--- config.mk ---
export PLATFORM = asap7
export DESIGN_NAME = float_copro_ctrl
export DESIGN_NICKNAME = d
export VERILOG_FILES = /design/src/rtl/float_copro_ctrl.sv
export SDC_FILE = /design/constraint.sdc
export NUM_CORES = 1
export LEC_CHECK = 0
export BUFFER_PORTS_ARGS = -buffer_cell BUFx4_ASAP7_75t_R
export CELL_PAD_IN_SITES_DETAIL_PLACEMENT = 0
export CELL_PAD_IN_SITES_GLOBAL_PLACEMENT = 1
export CORE_MARGIN = 1
export CORE_UTILIZATION = 35
export CORNER = TC
export CTS_CLUSTER_DIAMETER = 50
export DETAILED_ROUTE_END_ITERATION = 8
export PLACE_DENSITY = 0.8
export SYNTH_ARGS = -nofsm -noshare
export SYNTH_HDL_FRONTEND = slang
export SYNTH_SLANG_ARGS = --single-unit
export TNS_END_PERCENT = 20
--- constraint.sdc ---
# times in ps, capacitances in fF
create_clock -name clk_i -period 282 [get_ports clk_i]
set_clock_uncertainty 15 [all_clocks]
set_input_delay 56.4 -clock clk_i [delete_from_list [all_inputs] [get_ports clk_i]]
set_output_delay 56.4 -clock clk_i [all_outputs]
set_load 0.5 [all_outputs]
--- src/rtl/float_copro_ctrl.sv ---
// Sequencing controller for the multicycle float coprocessor datapath.
// Latches one request, holds the datapath inputs for the opcode's latency, then captures the result.
module float_copro_ctrl #(
    parameter int unsigned LAT_ADD = 2,
    parameter int unsigned LAT_MUL = 2,
    parameter int unsigned LAT_DIV = 4
) (
    input  logic        clk_i,
    input  logic        rst_ni,
    input  logic        start_i,
    input  logic [10:0] opcode_i,
    input  logic [31:0] op0_i,
    input  logic [31:0] op1_i,
    output logic        busy_o,
    output logic        done_o,
    output logic [31:0] result_o,
    output logic        err_o,
    output logic [10:0] dp_opcode_o,
    output logic [31:0] dp_op0_o,
    output logic [31:0] dp_op1_o,
    input  logic [31:0] dp_result_i
);

    typedef enum logic [1:0] {
        ST_IDLE = 2'd0,
        ST_EXEC = 2'd1,
        ST_DONE = 2'd2
    } state_e;

    state_e      state_q, state_d;
    logic [3:0]  cnt_q, cnt_d;
    logic        busy_q, busy_d;
    logic        done_q, done_d;
    logic        err_q, err_d;
    logic [31:0] result_q, result_d;
    logic [10:0] dp_opcode_q, dp_opcode_d;
    logic [31:0] dp_op0_q, dp_op0_d;
    logic [31:0] dp_op1_q, dp_op1_d;

    function automatic logic opc_legal(input logic [10:0] opc);
        return (opc < 11'd4);
    endfunction

    // Counter preload is latency minus one, so LAT=1 means a single EXEC cycle.
    function automatic logic [3:0] lat_m1(input logic [10:0] opc);
        logic [3:0] l;
        case (opc)
            11'd0, 11'd1: l = 4'(LAT_ADD - 32'd1);
            11'd2:        l = 4'(LAT_MUL - 32'd1);
            11'd3:        l = 4'(LAT_DIV - 32'd1);
            default:      l = 4'd0;
        endcase
        return l;
    endfunction

    // Next-state and registered-output computation.
    always_comb begin
        state_d     = state_q;
        cnt_d       = cnt_q;
        err_d       = err_q;
        result_d    = result_q;
        dp_opcode_d = dp_opcode_q;
        dp_op0_d    = dp_op0_q;
        dp_op1_d    = dp_op1_q;
        case (state_q)
            ST_IDLE: begin
                if (start_i) begin
                    dp_opcode_d = opcode_i;
                    dp_op0_d    = op0_i;
                    dp_op1_d    = op1_i;
                    err_d       = 1'b0;
                    if (opc_legal(opcode_i)) begin
                        cnt_d   = lat_m1(opcode_i);
                        state_d = ST_EXEC;
                    end else begin
                        result_d = 32'd0;
                        err_d    = 1'b1;
                        state_d  = ST_DONE;
                    end
                end else begin
                    state_d = ST_IDLE;
                end
            end
            ST_EXEC: begin
                if (cnt_q == 4'd0) begin
                    result_d = dp_result_i;
                    state_d  = ST_DONE;
                end else begin
                    cnt_d = cnt_q - 4'd1;
                end
            end
            ST_DONE: begin
                state_d = ST_IDLE;
            end
            default: begin
                state_d = ST_IDLE;
            end
        endcase
        busy_d = (state_d != ST_IDLE);
        done_d = (state_d == ST_DONE);
    end

    // State and output registers.
    always_ff @(posedge clk_i or negedge rst_ni) begin
        if (!rst_ni) begin
            state_q     <= ST_IDLE;
            cnt_q       <= 4'd0;
            busy_q      <= 1'b0;
            done_q      <= 1'b0;
            err_q       <= 1'b0;
            result_q    <= 32'd0;
            dp_opcode_q <= 11'd0;
            dp_op0_q    <= 32'd0;
            dp_op1_q    <= 32'd0;
        end else begin
            state_q     <= state_d;
            cnt_q       <= cnt_d;
            busy_q      <= busy_d;
            done_q      <= done_d;
            err_q       <= err_d;
            result_q    <= result_d;
            dp_opcode_q <= dp_opcode_d;
            dp_op0_q    <= dp_op0_d;
            dp_op1_q    <= dp_op1_d;
        end
    end

    assign busy_o      = busy_q;
    assign done_o      = done_q;
    assign err_o       = err_q;
    assign result_o    = result_q;
    assign dp_opcode_o = dp_opcode_q;
    assign dp_op0_o    = dp_op0_q;
    assign dp_op1_o    = dp_op1_q;

endmodule

# Word-level counts from Yosys, hierarchy flattened
# Cells that the tools add are included.
# word_totals
ff_bits,116
latch_bits,0
n_memories,0
mem_bits_ro,0
in_bits,110
output_inout_bits,110
ramBits,0
word_cells,44
# op_classes
n_reduce_logical,9
n_bitwise,0
muxes,14
addsub,1
div,0
n_shift,0
n_lt_le_gt_ge,1
n_eq_ne,10
mul,0
# op_table
cell,n
$mux W32,3
$pmux W32 S2,1
$eq A11 B2 Y1 const B,2
$mux W4,3
$eq A11 B1 Y1 const B,1
$logic_not A11 Y1,1
$lt A11 B3 Y1 const B,1
$ne A2 B2 Y1 const B,5
$pmux W2 S2,2
$pmux W4 S2,1
$reduce_and A4 Y1,2
$mux W2,3
$logic_not A4 Y1,1
$reduce_bool A2 Y1,2
$sub A4 B1 Y4 const B,1
$reduce_or A3 Y1,1
$eq A2 B1 Y1 const B,1
$eq A2 B2 Y1 const B,1
$logic_not A2 Y1,1
$reduce_and A2 Y1,1
$mux W1,1

# Longest topological paths before layout
# Gate-level depths: netlist of the first run.
# depth
ltp_word,6
ltp_mapped,5
mapped_depth_nobuf,4

# Worst setup path after synthesis of the first run
# No wires, ideal clock.
# synth_timing
path_type,reg-to-reg
startpoint,register cnt_q[0]
endpoint,register result_q[0] (netlist: result_o[0])
stages_incl_launch_ff,6
required_ps,247.5
period_less_slack_ps,265.2
t_arrival_ps,230.8
path_buffers,1
path_slack_ps,16.8
setup_ps,19.5
path_cell_list,DFFASRHQNx1 > AND3x4 > AND4x2 > BUFx3 > AND4x1 > AO21x1
# synth_via
elab_chain_cells,3
# synth_lines
element,line,text
start: declaration,31,"logic [3:0] cnt_q, cnt_d;"
start signal: assignment,117,cnt_q <= cnt_d;
$logic_not A4 Y1,85,if (cnt_q == 4'd0) begin
$ne A2 B2 Y1 (no source line),n/a,
$reduce_and A4 Y1 (no source line),n/a,
end signal: assignment,121,result_q <= result_d;
end: declaration,35,"logic [31:0] result_q, result_d;"
# No other way between the ends.
# A chain may end at the register's enable or synchronous reset.

# Final worst setup path of the first run
# layout_timing
startpoint,register state_q[0]
endpoint,register dp_opcode_q[3] (netlist: dp_opcode_o[3])
# layout_via
elab_chain_cells,2
# layout_lines
element,line,text
start: declaration,30,"state_e state_q, state_d;"
start signal: assignment,116,state_q <= state_d;
$logic_not A2 Y1,65,case (state_q)
$reduce_and A2 Y1 (no source line),n/a,
end signal: assignment,122,dp_opcode_q <= dp_opcode_d;
end: declaration,36,"logic [10:0] dp_opcode_q, dp_opcode_d;"
# No other way between the ends.

==> metrics, run 1 <==
fin. max-slew vios=0; final hold violation count=0; Routed WL=between 1500 and 2000 um; global placement routability congestion=0.560; Final Hold Slack=4.38 ps; I/O Pins=220; first-pass GRT wire length=2880 um; startpoint types=flip-flop; Die Area=273 sq um; Slowest Stage Delay on Critical Path=76 ps; PnR worst setup slack=-3.40 ps; Max-Cap Viols=0; most frequent cells in the layout=BUFx4 (219), INVx1 (115), DFFASRHQNx1 (115), TIEHIx1 (115), AO21x1 (80); post-DP HPWL=around 1300 um; synthesized instance count=504; antenna-violating nets left=0; CTS sink cnt=115; Seq pwr share=about a third; PortBufs=219; total grt overflow=0; final routed DRC violation total=0; TritonCTS clock tree=done; Clock Latency Late Sink=81 ps; Root Buffer=BUFx4; core area=207 sq um; Synth Cell Area=73.7 sq um; Vert. Die Dim=16.5 um; WL/cell=1.83 um; DRT Pass-1 Iters=4; Syn-to-layout area delta=53.9%; Peak Freq=about 3500 MHz; slowest CP cell=DFFASRHQNx1; Synth warnings=1; FP Rows=53; worst min path class=input port to flip-flop; RSZ-0062 raised after global routing=no; htree depth=4; Critical Path RT=~330 ps; drt initial violations=155; ant diodes=0; Final min period=between 200 and 300 ps; fin nets=1013; register area share after synthesis=59.1%; outcome=finished with violations; clock power share=between 40% and 50%; Pleak=93.5 nW; worst vdd ir=0.00404 V; TritonCTS buffer count=17; Cell Count, Final, Fillers Out=1022; largest net degree at the start of global routing=76; clock buffer depth=2; Switching Power=between 0.3 and 0.4 mW; DR vias/cell=5.79; Cell Pwr Density=around 11000 nW/um^2; P_int=approximately 0.89 mW; Net Sw Frac=27.4%; worst slew pin tran=163 ps; Critical Path End Type=flip-flop; most common cell after layout, fill and taps aside=BUFx4; Seq cells post-synth=115; fin crit share=101%; Initial Util=35.6%; Worst slew margin=about half; predominant post-synthesis flop cell=DFFASRHQNx1; largest fanout on the critical path=75; critical path cell sequence=BUFx3 > NAND3x1 > BUFx6f > OR2x2 > OA21x2; crit path kind=flip-flop to flip-flop; Logic pwr share=22.2%; Die W=16.5 um; violated checks=negative setup slack; DP Cell Count=around 930; CP bufs+invs=2; clock slew at reported path FFs=between 10 and 15 ps; Post-Syn Area per Cell=0.146 sq um; share of layout cells above drive strength 1=48.4%; vias=5913; Top delay family on crit path=flip-flops; FFs w/ async S/R, synth=100%; global-route usage over all layers=8.41%; vias in the first global route=5544; Worst Path Arrival=333 ps; Netlist cell types=27; final setup fails=1
==> synthesized netlist by cell type, types with 2 or more instances <==
cell type	number	area share, %
DFFASRHQNx1	115	59
AND2x2	75	8.9
AO21x1	80	9.5
AO21x2	27	3.7
INVx2	2	0.16
AND3x1	2	0.24
INVx1	115	6.8
BUFx2	23	2.3
OR3x1	4	0.47
AND4x1	33	4.6
OA21x2	4	0.55
BUFx3	6	0.71
AO32x1	3	0.47
OR2x2	2	0.24
==> worst min-delay path: stages <==
cell and delay (ps):
BUFx4 21, AND2x2 19, AO21x1 17
==> sequential cells by signal (all words and copies together), names as in the netlist <==
| signal | cells |
|---|---|
| done_o | 1 |
| state_q | 1 |
| err_o | 1 |
| cnt_q | 4 |
| dp_op0_o | 32 |
| result_o | 32 |
| busy_o | 1 |
| dp_opcode_o | 11 |
| dp_op1_o | 32 |
==> cells by family (layout without fill, tap and decap cells) <==
logic type,after synthesis,in the layout,share of synthesized area [%]
AND/OR/NAND/NOR,124,124,15.8
AO/OA/AOI/OAI,117,117,14.8
flip-flops,115,115,59.1
other,1,115,0.0593
buffers and inverters,146,444,9.97
XOR/XNOR,1,1,0.218
==> worst paths after layout <==
check                      startpoint             end  slack (ps)  cells after the start
min in group asynchronous      rst_ni    dp_op1_o[12]          17                      4
setup reg to reg           state_q[0]  dp_opcode_o[3]          -3                      5
hold reg to reg              cnt_q[3]        cnt_q[3]          47                      1
setup / recovery           state_q[0]  dp_opcode_o[3]          -3                      5
hold / removal               op1_i[3]     dp_op1_o[3]           4                      3
max in group asynchronous      rst_ni    result_o[19]         159                      4
==> layout make-up <==
class / instances / area, sq um
fillers: 1080 / 93.6
flip-flops and latches: 115 / 43.6
clock buffers: 22 / 4.26
inverters: 117 / 5.18
tie cells: 115 / 5.03
repair buffers: 295 / 28.8
clock inverters: 10 / 0.846
multi-input cells: 242 / 22.7
well taps: 106 / 3.09
==> power groups by stage <==
| stage | registers [mW] | logic [mW] | clock network, mW |
|---|---|---|---|
| 3_3_place_gp | 0.417 | 0.256 | 0 |
| 5_1_grt | 0.412 | 0.286 | 0.563 |
| 2_1_floorplan | 0.417 | 0.114 | 0 |
| 3_5_place_dp | 0.418 | 0.256 | 0 |
| 6_report | 0.410 | 0.270 | 0.539 |
| 4_1_cts | 0.410 | 0.264 | 0.548 |
==> stage by stage <==
stage,power [mW],setup WS [ps],TNS [ps],cell area (sq um),util [%]
after floorplan,0.531,16.8,0,78.7,-
after global placement,0.673,-2.09,-34.7,104,50.2
after detailed placement,0.674,-3.74,-57.9,104,50.2
after CTS,1.22,0.609,0,111,53.5
after global routing,1.26,0.105,0,113,54.8
final,1.22,-3.40,-3.40,113,54.8
==> per-layer routing <==
metal / vias to the layer above / GRT usage [%] / wire length, um
M5: 0 / 3.48 / 102
M1: 2264 / - / -
M4: 107 / 4.69 / 260
M2: 3174 / 19.0 / 711
M3: 368 / 14.7 / 791
M6: 0 / 0 / 0
M7: - / 0 / 0
==> repair_timing <==
action                                  CTS  global route
endpoints found under the hold margin    52            37
resized for setup                         2             4
hold buffers                             19            37
endpoints found under the setup margin    1            20
setup buffers                             2             0
(Power assumes the default switching activity.)
==> inputs of run 2 (changes only) <==
--- a/config.mk
+++ b/config.mk
@@ -14,6 +14,7 @@
 export CTS_CLUSTER_DIAMETER = 50
 export DETAILED_ROUTE_END_ITERATION = 8
 export PLACE_DENSITY = 0.8
+export RECOVER_POWER = 25
 export SYNTH_ARGS = -nofsm -noshare
 export SYNTH_HDL_FRONTEND = slang
 export SYNTH_SLANG_ARGS = --single-unit
==> constraint.sdc (replaced) <==
# times in ps, capacitances in fF
create_clock -name clk_i -period 300 [get_ports clk_i]
set_clock_uncertainty 15 [all_clocks]
set_input_delay 60 -clock clk_i [delete_from_list [all_inputs] [get_ports clk_i]]
set_output_delay 60 -clock clk_i [all_outputs]
set_load 0.5 [all_outputs]
==> run 2 against run 1 <==
  * The flow now finishes without violations
  * First-iteration DRC count fell by 15%
  * Critical path depth down 2
  * Die area did not move
  * Clock power fell by 5.2%
  * Via count down 3.4%
  * Cell area decreased by 3.5%
  * Hold slack better by 0.43 ps
  * Power decreased by 6.7%
  * Non-clock buffer count down 50
  * Worst setup slack improved by 17 ps
  * Critical path type is now flip-flop to output port
  * Largest cell class unchanged
  * Highest routed layer unchanged
==> metrics, run 2 (synthesized netlist as in run 1, its figures left out) <==
Final Hold Slack=4.81 ps; I/O Pins=220; M3 usage=14.2%; FP Rows=53; Switching Power=0.325 mW; Syn-to-layout area delta=48.6%; CTS sink cnt=115; Peak Freq=3490 MHz; clock buffer depth=2; vias in the first global route=5370; GRT busiest layer=M2; critical path cell sequence=BUFx6f > INVx2 > BUFx4; final routed DRC violation total=0; largest net degree at the start of global routing=between 70 and 80; slowest CP cell=DFFASRHQNx1; most frequent cells in the layout=BUFx4 (220), INVx1 (115), DFFASRHQNx1 (115), TIEHIx1 (115), AO21x1 (80); Cell Area, Placed=roughly 100 sq um; P_int=0.813 mW; Max-Cap Viols=0; hold_sp=dp_result_i[16]; Cell Pwr Density=10400 nW/um^2; Root Buffer=BUFx4; Critical Path End Type=output port; TNS Setup=0 ps; share of layout cells above drive strength 1=45.4%; M2 Use GR=18.9%; R2R Path Start=done_o; startpoint types=flip-flop; htree depth=4; Pleak=89.3 nW; Die Area=~270 sq um; Finished Cell Area=~110 sq um; Vert. Die Dim=16.5 um; M4 WL=around 260 um; crit path kind=flip-flop to output port; TritonCTS clock tree=done; first-pass GRT wire length=2770 um; most common cell after layout, fill and taps aside=BUFx4; clock power share=between 40% and 50%; fin. max-slew vios=0; post-DP HPWL=about 1300 um; Final min period=between 200 and 300 ps; ant diodes=0; DRT Pass-1 Iters=4; TritonCTS buffer count=17; Die W=16.5 um; WHS Path Cells=3; DR WL M3=760 um; RSZ-0062 raised after global routing=no; GRT M4 Usage=4.47%; fin nets=963; Net Sw Frac=28.6%; fill cell count=1153; fin crit share=95.6%; Initial Util=35.6%; outcome=finished, final reports clean; largest fanout on the critical path=6; global-route usage over all layers=8.18%; final setup fails=0; Worst slew margin=39.1%; flop2flop setup slack=16 ps; global placement routability congestion=0.556; final hold violation count=0; Worst R2R End=dp_opcode_o[3]; Reg2Reg Depth=5; M2 Routed Length=about 710 um; core area=207 sq um; Routed WL=1840 um; Slowest Stage Delay on Critical Path=65 ps; worst min-delay path endpoint=result_o[16]; antenna-violating nets left=0; worst slew pin tran=195 ps; Critical Path RT=225 ps; vias=5710; DR vias/cell=5.87; Worst Path Arrival=between 200 and 250 ps; clock slew at reported path FFs=about 15 ps; Logic pwr share=between 20% and 30%; Seq pwr share=33.8%; WL/cell=1.89 um; PortBufs=~220; worst min path class=input port to flip-flop; drt initial violations=~130; total grt overflow=0; worst vdd ir=between 0.003 and 0.004 V; Clock Latency Late Sink=82 ps
[run 2: cell count changes in the layout (fill, tap and decap cells not counted)]
cell    delta
BUFx10     -1
BUFx2     -46
BUFx3      -1
BUFx4      +1
BUFx4f     -2
BUFx6f     -3
INVx2      +1
INVx3      -4
INVx4      +1
INVx5      +2
INVx6      +2
[run 2: how the worst max path moves through the flow]
stage                      from           end  slack [ps]  cells after the start
floorplan              cnt_q[0]   result_o[0]          35                      5
global placement    opcode_i[6]  result_o[23]          12                      6
detailed placement  opcode_i[6]  result_o[19]          11                      6
CTS                      done_o        done_o         0.2                      3
global route             done_o        done_o           3                      3
finish                   done_o        done_o          13                      3
[run 2: metal layers]
layer | share of wire, % | vias to the layer above
M6 | 0 | 0
M5 | 5.8 | 0
M4 | 14 | 120
M1 | - | 2164
M3 | 41 | 387
M2 | 39 | 3039
M7 | 0 | -
[run 2: what timing repair did]
action / 4_1_cts / 5_1_grt
setup buffers: 1 / 2
setup endpoints to repair: 1 / 1
hold buffers: 3 / 5
resized for setup: 3 / 0
endpoints found under the hold margin: 25 / 5
[run 2: critical path: cells and delay by family, from the launching register on]
kind,cells,cell delay (ps)
flops,1,65
buf+inv,3,64
[run 2: area by class of cell]
cell class	count	area [sq um]	share of cell area [%]
clock buffers	20	3.98	3.63
inverters	117	5.15	4.70
flip-flops and latches	115	43.6	39.8
repair buffers	245	24.8	22.7
multi-input cells	242	22.7	20.7
tie cells	115	5.03	4.59
well taps	106	3.09	2.82
clock inverters	12	1.17	1.06
[run 2: power by group through the flow]
stage / Combinational, mW / Clock (mW) / Sequential (mW)
finish: 0.242 / 0.511 / 0.385
global route: 0.256 / 0.534 / 0.387
CTS: 0.244 / 0.520 / 0.385
global placement: 0.240 / 0 / 0.392
floorplan: 0.108 / 0 / 0.392
detailed placement: 0.241 / 0 / 0.393
[run 2: through the flow]
| stage | utilization (%) | cells | setup slack [ps] | total power, mW |
|---|---|---|---|---|
| floorplan | - | 618 | 34.8 | 0.499 |
| global route | 52.9 | 972 | 2.64 | 1.18 |
| global placement | 50.1 | 929 | 11.5 | 0.632 |
| finish | 52.9 | 972 | 13.2 | 1.14 |
| detailed placement | 50.1 | 929 | 11.3 | 0.633 |
| CTS | 52.7 | 965 | 0.175 | 1.15 |
==> inputs of run 3 (changes only) <==
--- a/config.mk
+++ b/config.mk
@@ -13,6 +13,7 @@
 export CORNER = TC
 export CTS_CLUSTER_DIAMETER = 50
 export DETAILED_ROUTE_END_ITERATION = 8
+export MAX_ROUTING_LAYER = M5
 export PLACE_DENSITY = 0.8
 export RECOVER_POWER = 25
 export SYNTH_ARGS = -nofsm -noshare
==> run 3 against run 2 <==
  * Cell area hardly changed
  * Register-to-register slack better by 6 ps
  * Core utilization hardly changed
  * Highest routed layer unchanged
==> metrics, run 3 (synthesized netlist as in run 1, its figures left out) <==
core area=approximately 210 sq um; M3 usage=14.0%; first-pass GRT wire length=around 2800 um; TritonCTS clock tree=done; critical path cell sequence=BUFx6f > INVx2 > BUFx4; final setup fails=0; M2 Routed Length=705 um; htree depth=4; largest fanout on the critical path=4; CP Depth=3; largest net degree at the start of global routing=76; M2 Use GR=19.3%; Worst Path Arrival=206 ps; fin crit share=93.6%; GRT busiest layer=M2; RSZ-0062 raised after global routing=no; outcome=finished, final reports clean; Critical Path End Type=output port; Final min period=between 200 and 300 ps; ant diodes=0; Worst slew margin=between 40% and 50%; Finished Cell Area=110 sq um; Reg2Reg Depth=4; R2R Path Start=state_q[0]; worst min path class=input port to flip-flop; Routed WL=roughly 1800 um; FP Rows=53; most frequent cells in the layout=BUFx4 (220), INVx1 (115), DFFASRHQNx1 (115), TIEHIx1 (115), AO21x1 (80); fill cell count=1106; final routed DRC violation total=0; vias in the first global route=5385; Peak Freq=~3600 MHz; I/O Pins=220; crit path kind=flip-flop to output port; Critical Path RT=225 ps; vias=roughly 5700; DR vias/cell=5.91; Top delay family on crit path=flip-flops; Root Buffer=BUFx4; fin. max-slew vios=0; Slowest Stage Delay on Critical Path=65 ps; Pleak=approximately 90 nW; DR WL M3=between 700 and 800 um; CP bufs+invs=3; PortBufs=219; M4 WL=259 um; Max-Cap Viols=0; Cell Area, Placed=104 sq um; startpoint types=flip-flop; Die W=~17 um; TNS Setup=0 ps; share of layout cells above drive strength 1=a little under half; most common cell after layout, fill and taps aside=BUFx4; clock buffer depth=2; global placement routability congestion=0.614; WL/cell=approximately 1.9 um; worst slew pin tran=181 ps; flop2flop setup slack=23 ps; Worst R2R End=dp_opcode_o[3]; Die Area=around 270 sq um; worst vdd ir=around 0.0036 V; Initial Util=35.6%; Syn-to-layout area delta=48.7%; post-DP HPWL=1340 um; total grt overflow=0; drt initial violations=143; fin nets=962; global-route usage over all layers=roughly 11%; TritonCTS buffer count=17; Clock Latency Late Sink=82 ps; hold_sp=dp_result_i[19]; DRT Pass-1 Iters=4; Worst setup startpoint=done_o; Vert. Die Dim=about 17 um; GRT M4 Usage=4.46%; antenna-violating nets left=0; clock slew at reported path FFs=14 ps; Cell Pwr Density=between 10000 and 15000 nW/um^2; Setup crit end=done_o; final hold violation count=0; slowest CP cell=DFFASRHQNx1; CTS sink cnt=around 120
[run 3: worst reg2reg max path, stage delays in order, from the launching register on]
cell and delay (ps):
DFFASRHQNx1 84, NAND3x1 34, BUFx6f 49, OR2x2 55
OA21x2 22
[run 3: worst min path at each step]
stage / to / cells after the start
after floorplan: busy_o / 0
after global placement: cnt_q[3] / 1
after detailed placement: cnt_q[3] / 1
after CTS: result_o[30] / 3
after global routing: result_o[15] / 3
final: result_o[19] / 3
[run 3: what timing repair did]
action	4_1_cts	5_1_grt
hold endpoints to repair	25	5
gates resized for setup	3	0
endpoints found under the setup margin	1	1
hold buffers	3	5
setup buffers	1	1
[run 3: cell type report]
type	count	area (sq um)	area share, %
Timing Repair Buffer	244	24.8	22.6
Tie cell	115	5.03	4.59
Clock buffer	23	4.46	4.07
Tap cell	106	3.09	2.82
Clock inverter	9	0.787	0.718
Sequential cell	115	43.6	39.8
Inverter	117	5.15	4.69
Multi-Input combinational cell	242	22.7	20.7
[run 3: through the flow]
| step | power (mW) | worst slack [ps] | instances | util (%) | hold slack, ps |
|---|---|---|---|---|---|
| 2_1_floorplan | 0.499 | 34.8 | 618 | - | 23.8 |
| 3_5_place_dp | 0.633 | 11.1 | 929 | 50.1 | 45.7 |
| 3_3_place_gp | 0.632 | 11.7 | 929 | 50.1 | 45.6 |
| 6_report | 1.15 | 19.1 | 971 | 52.9 | 5.47 |
| 4_1_cts | 1.16 | 1.72 | 965 | 52.8 | 0.746 |
| 5_1_grt | 1.19 | 8.83 | 971 | 52.9 | 0.0503 |
[run 3: power breakdown]
part | leakage [nW] | internal (mW) | switching (mW)
Sequential | 18.6 | 0.374 | 0.0115
Clock | 7.55 | 0.319 | 0.201
Combinational | 63.4 | 0.143 | 0.0985
[run 3: routing by layer]
metal | part of all wire, % | vias to the layer above
M7 | 0 | -
M4 | 14 | 123
M5 | 6.2 | 0
M6 | 0 | 0
M2 | 38 | 3089
M1 | - | 2162
M3 | 41 | 365
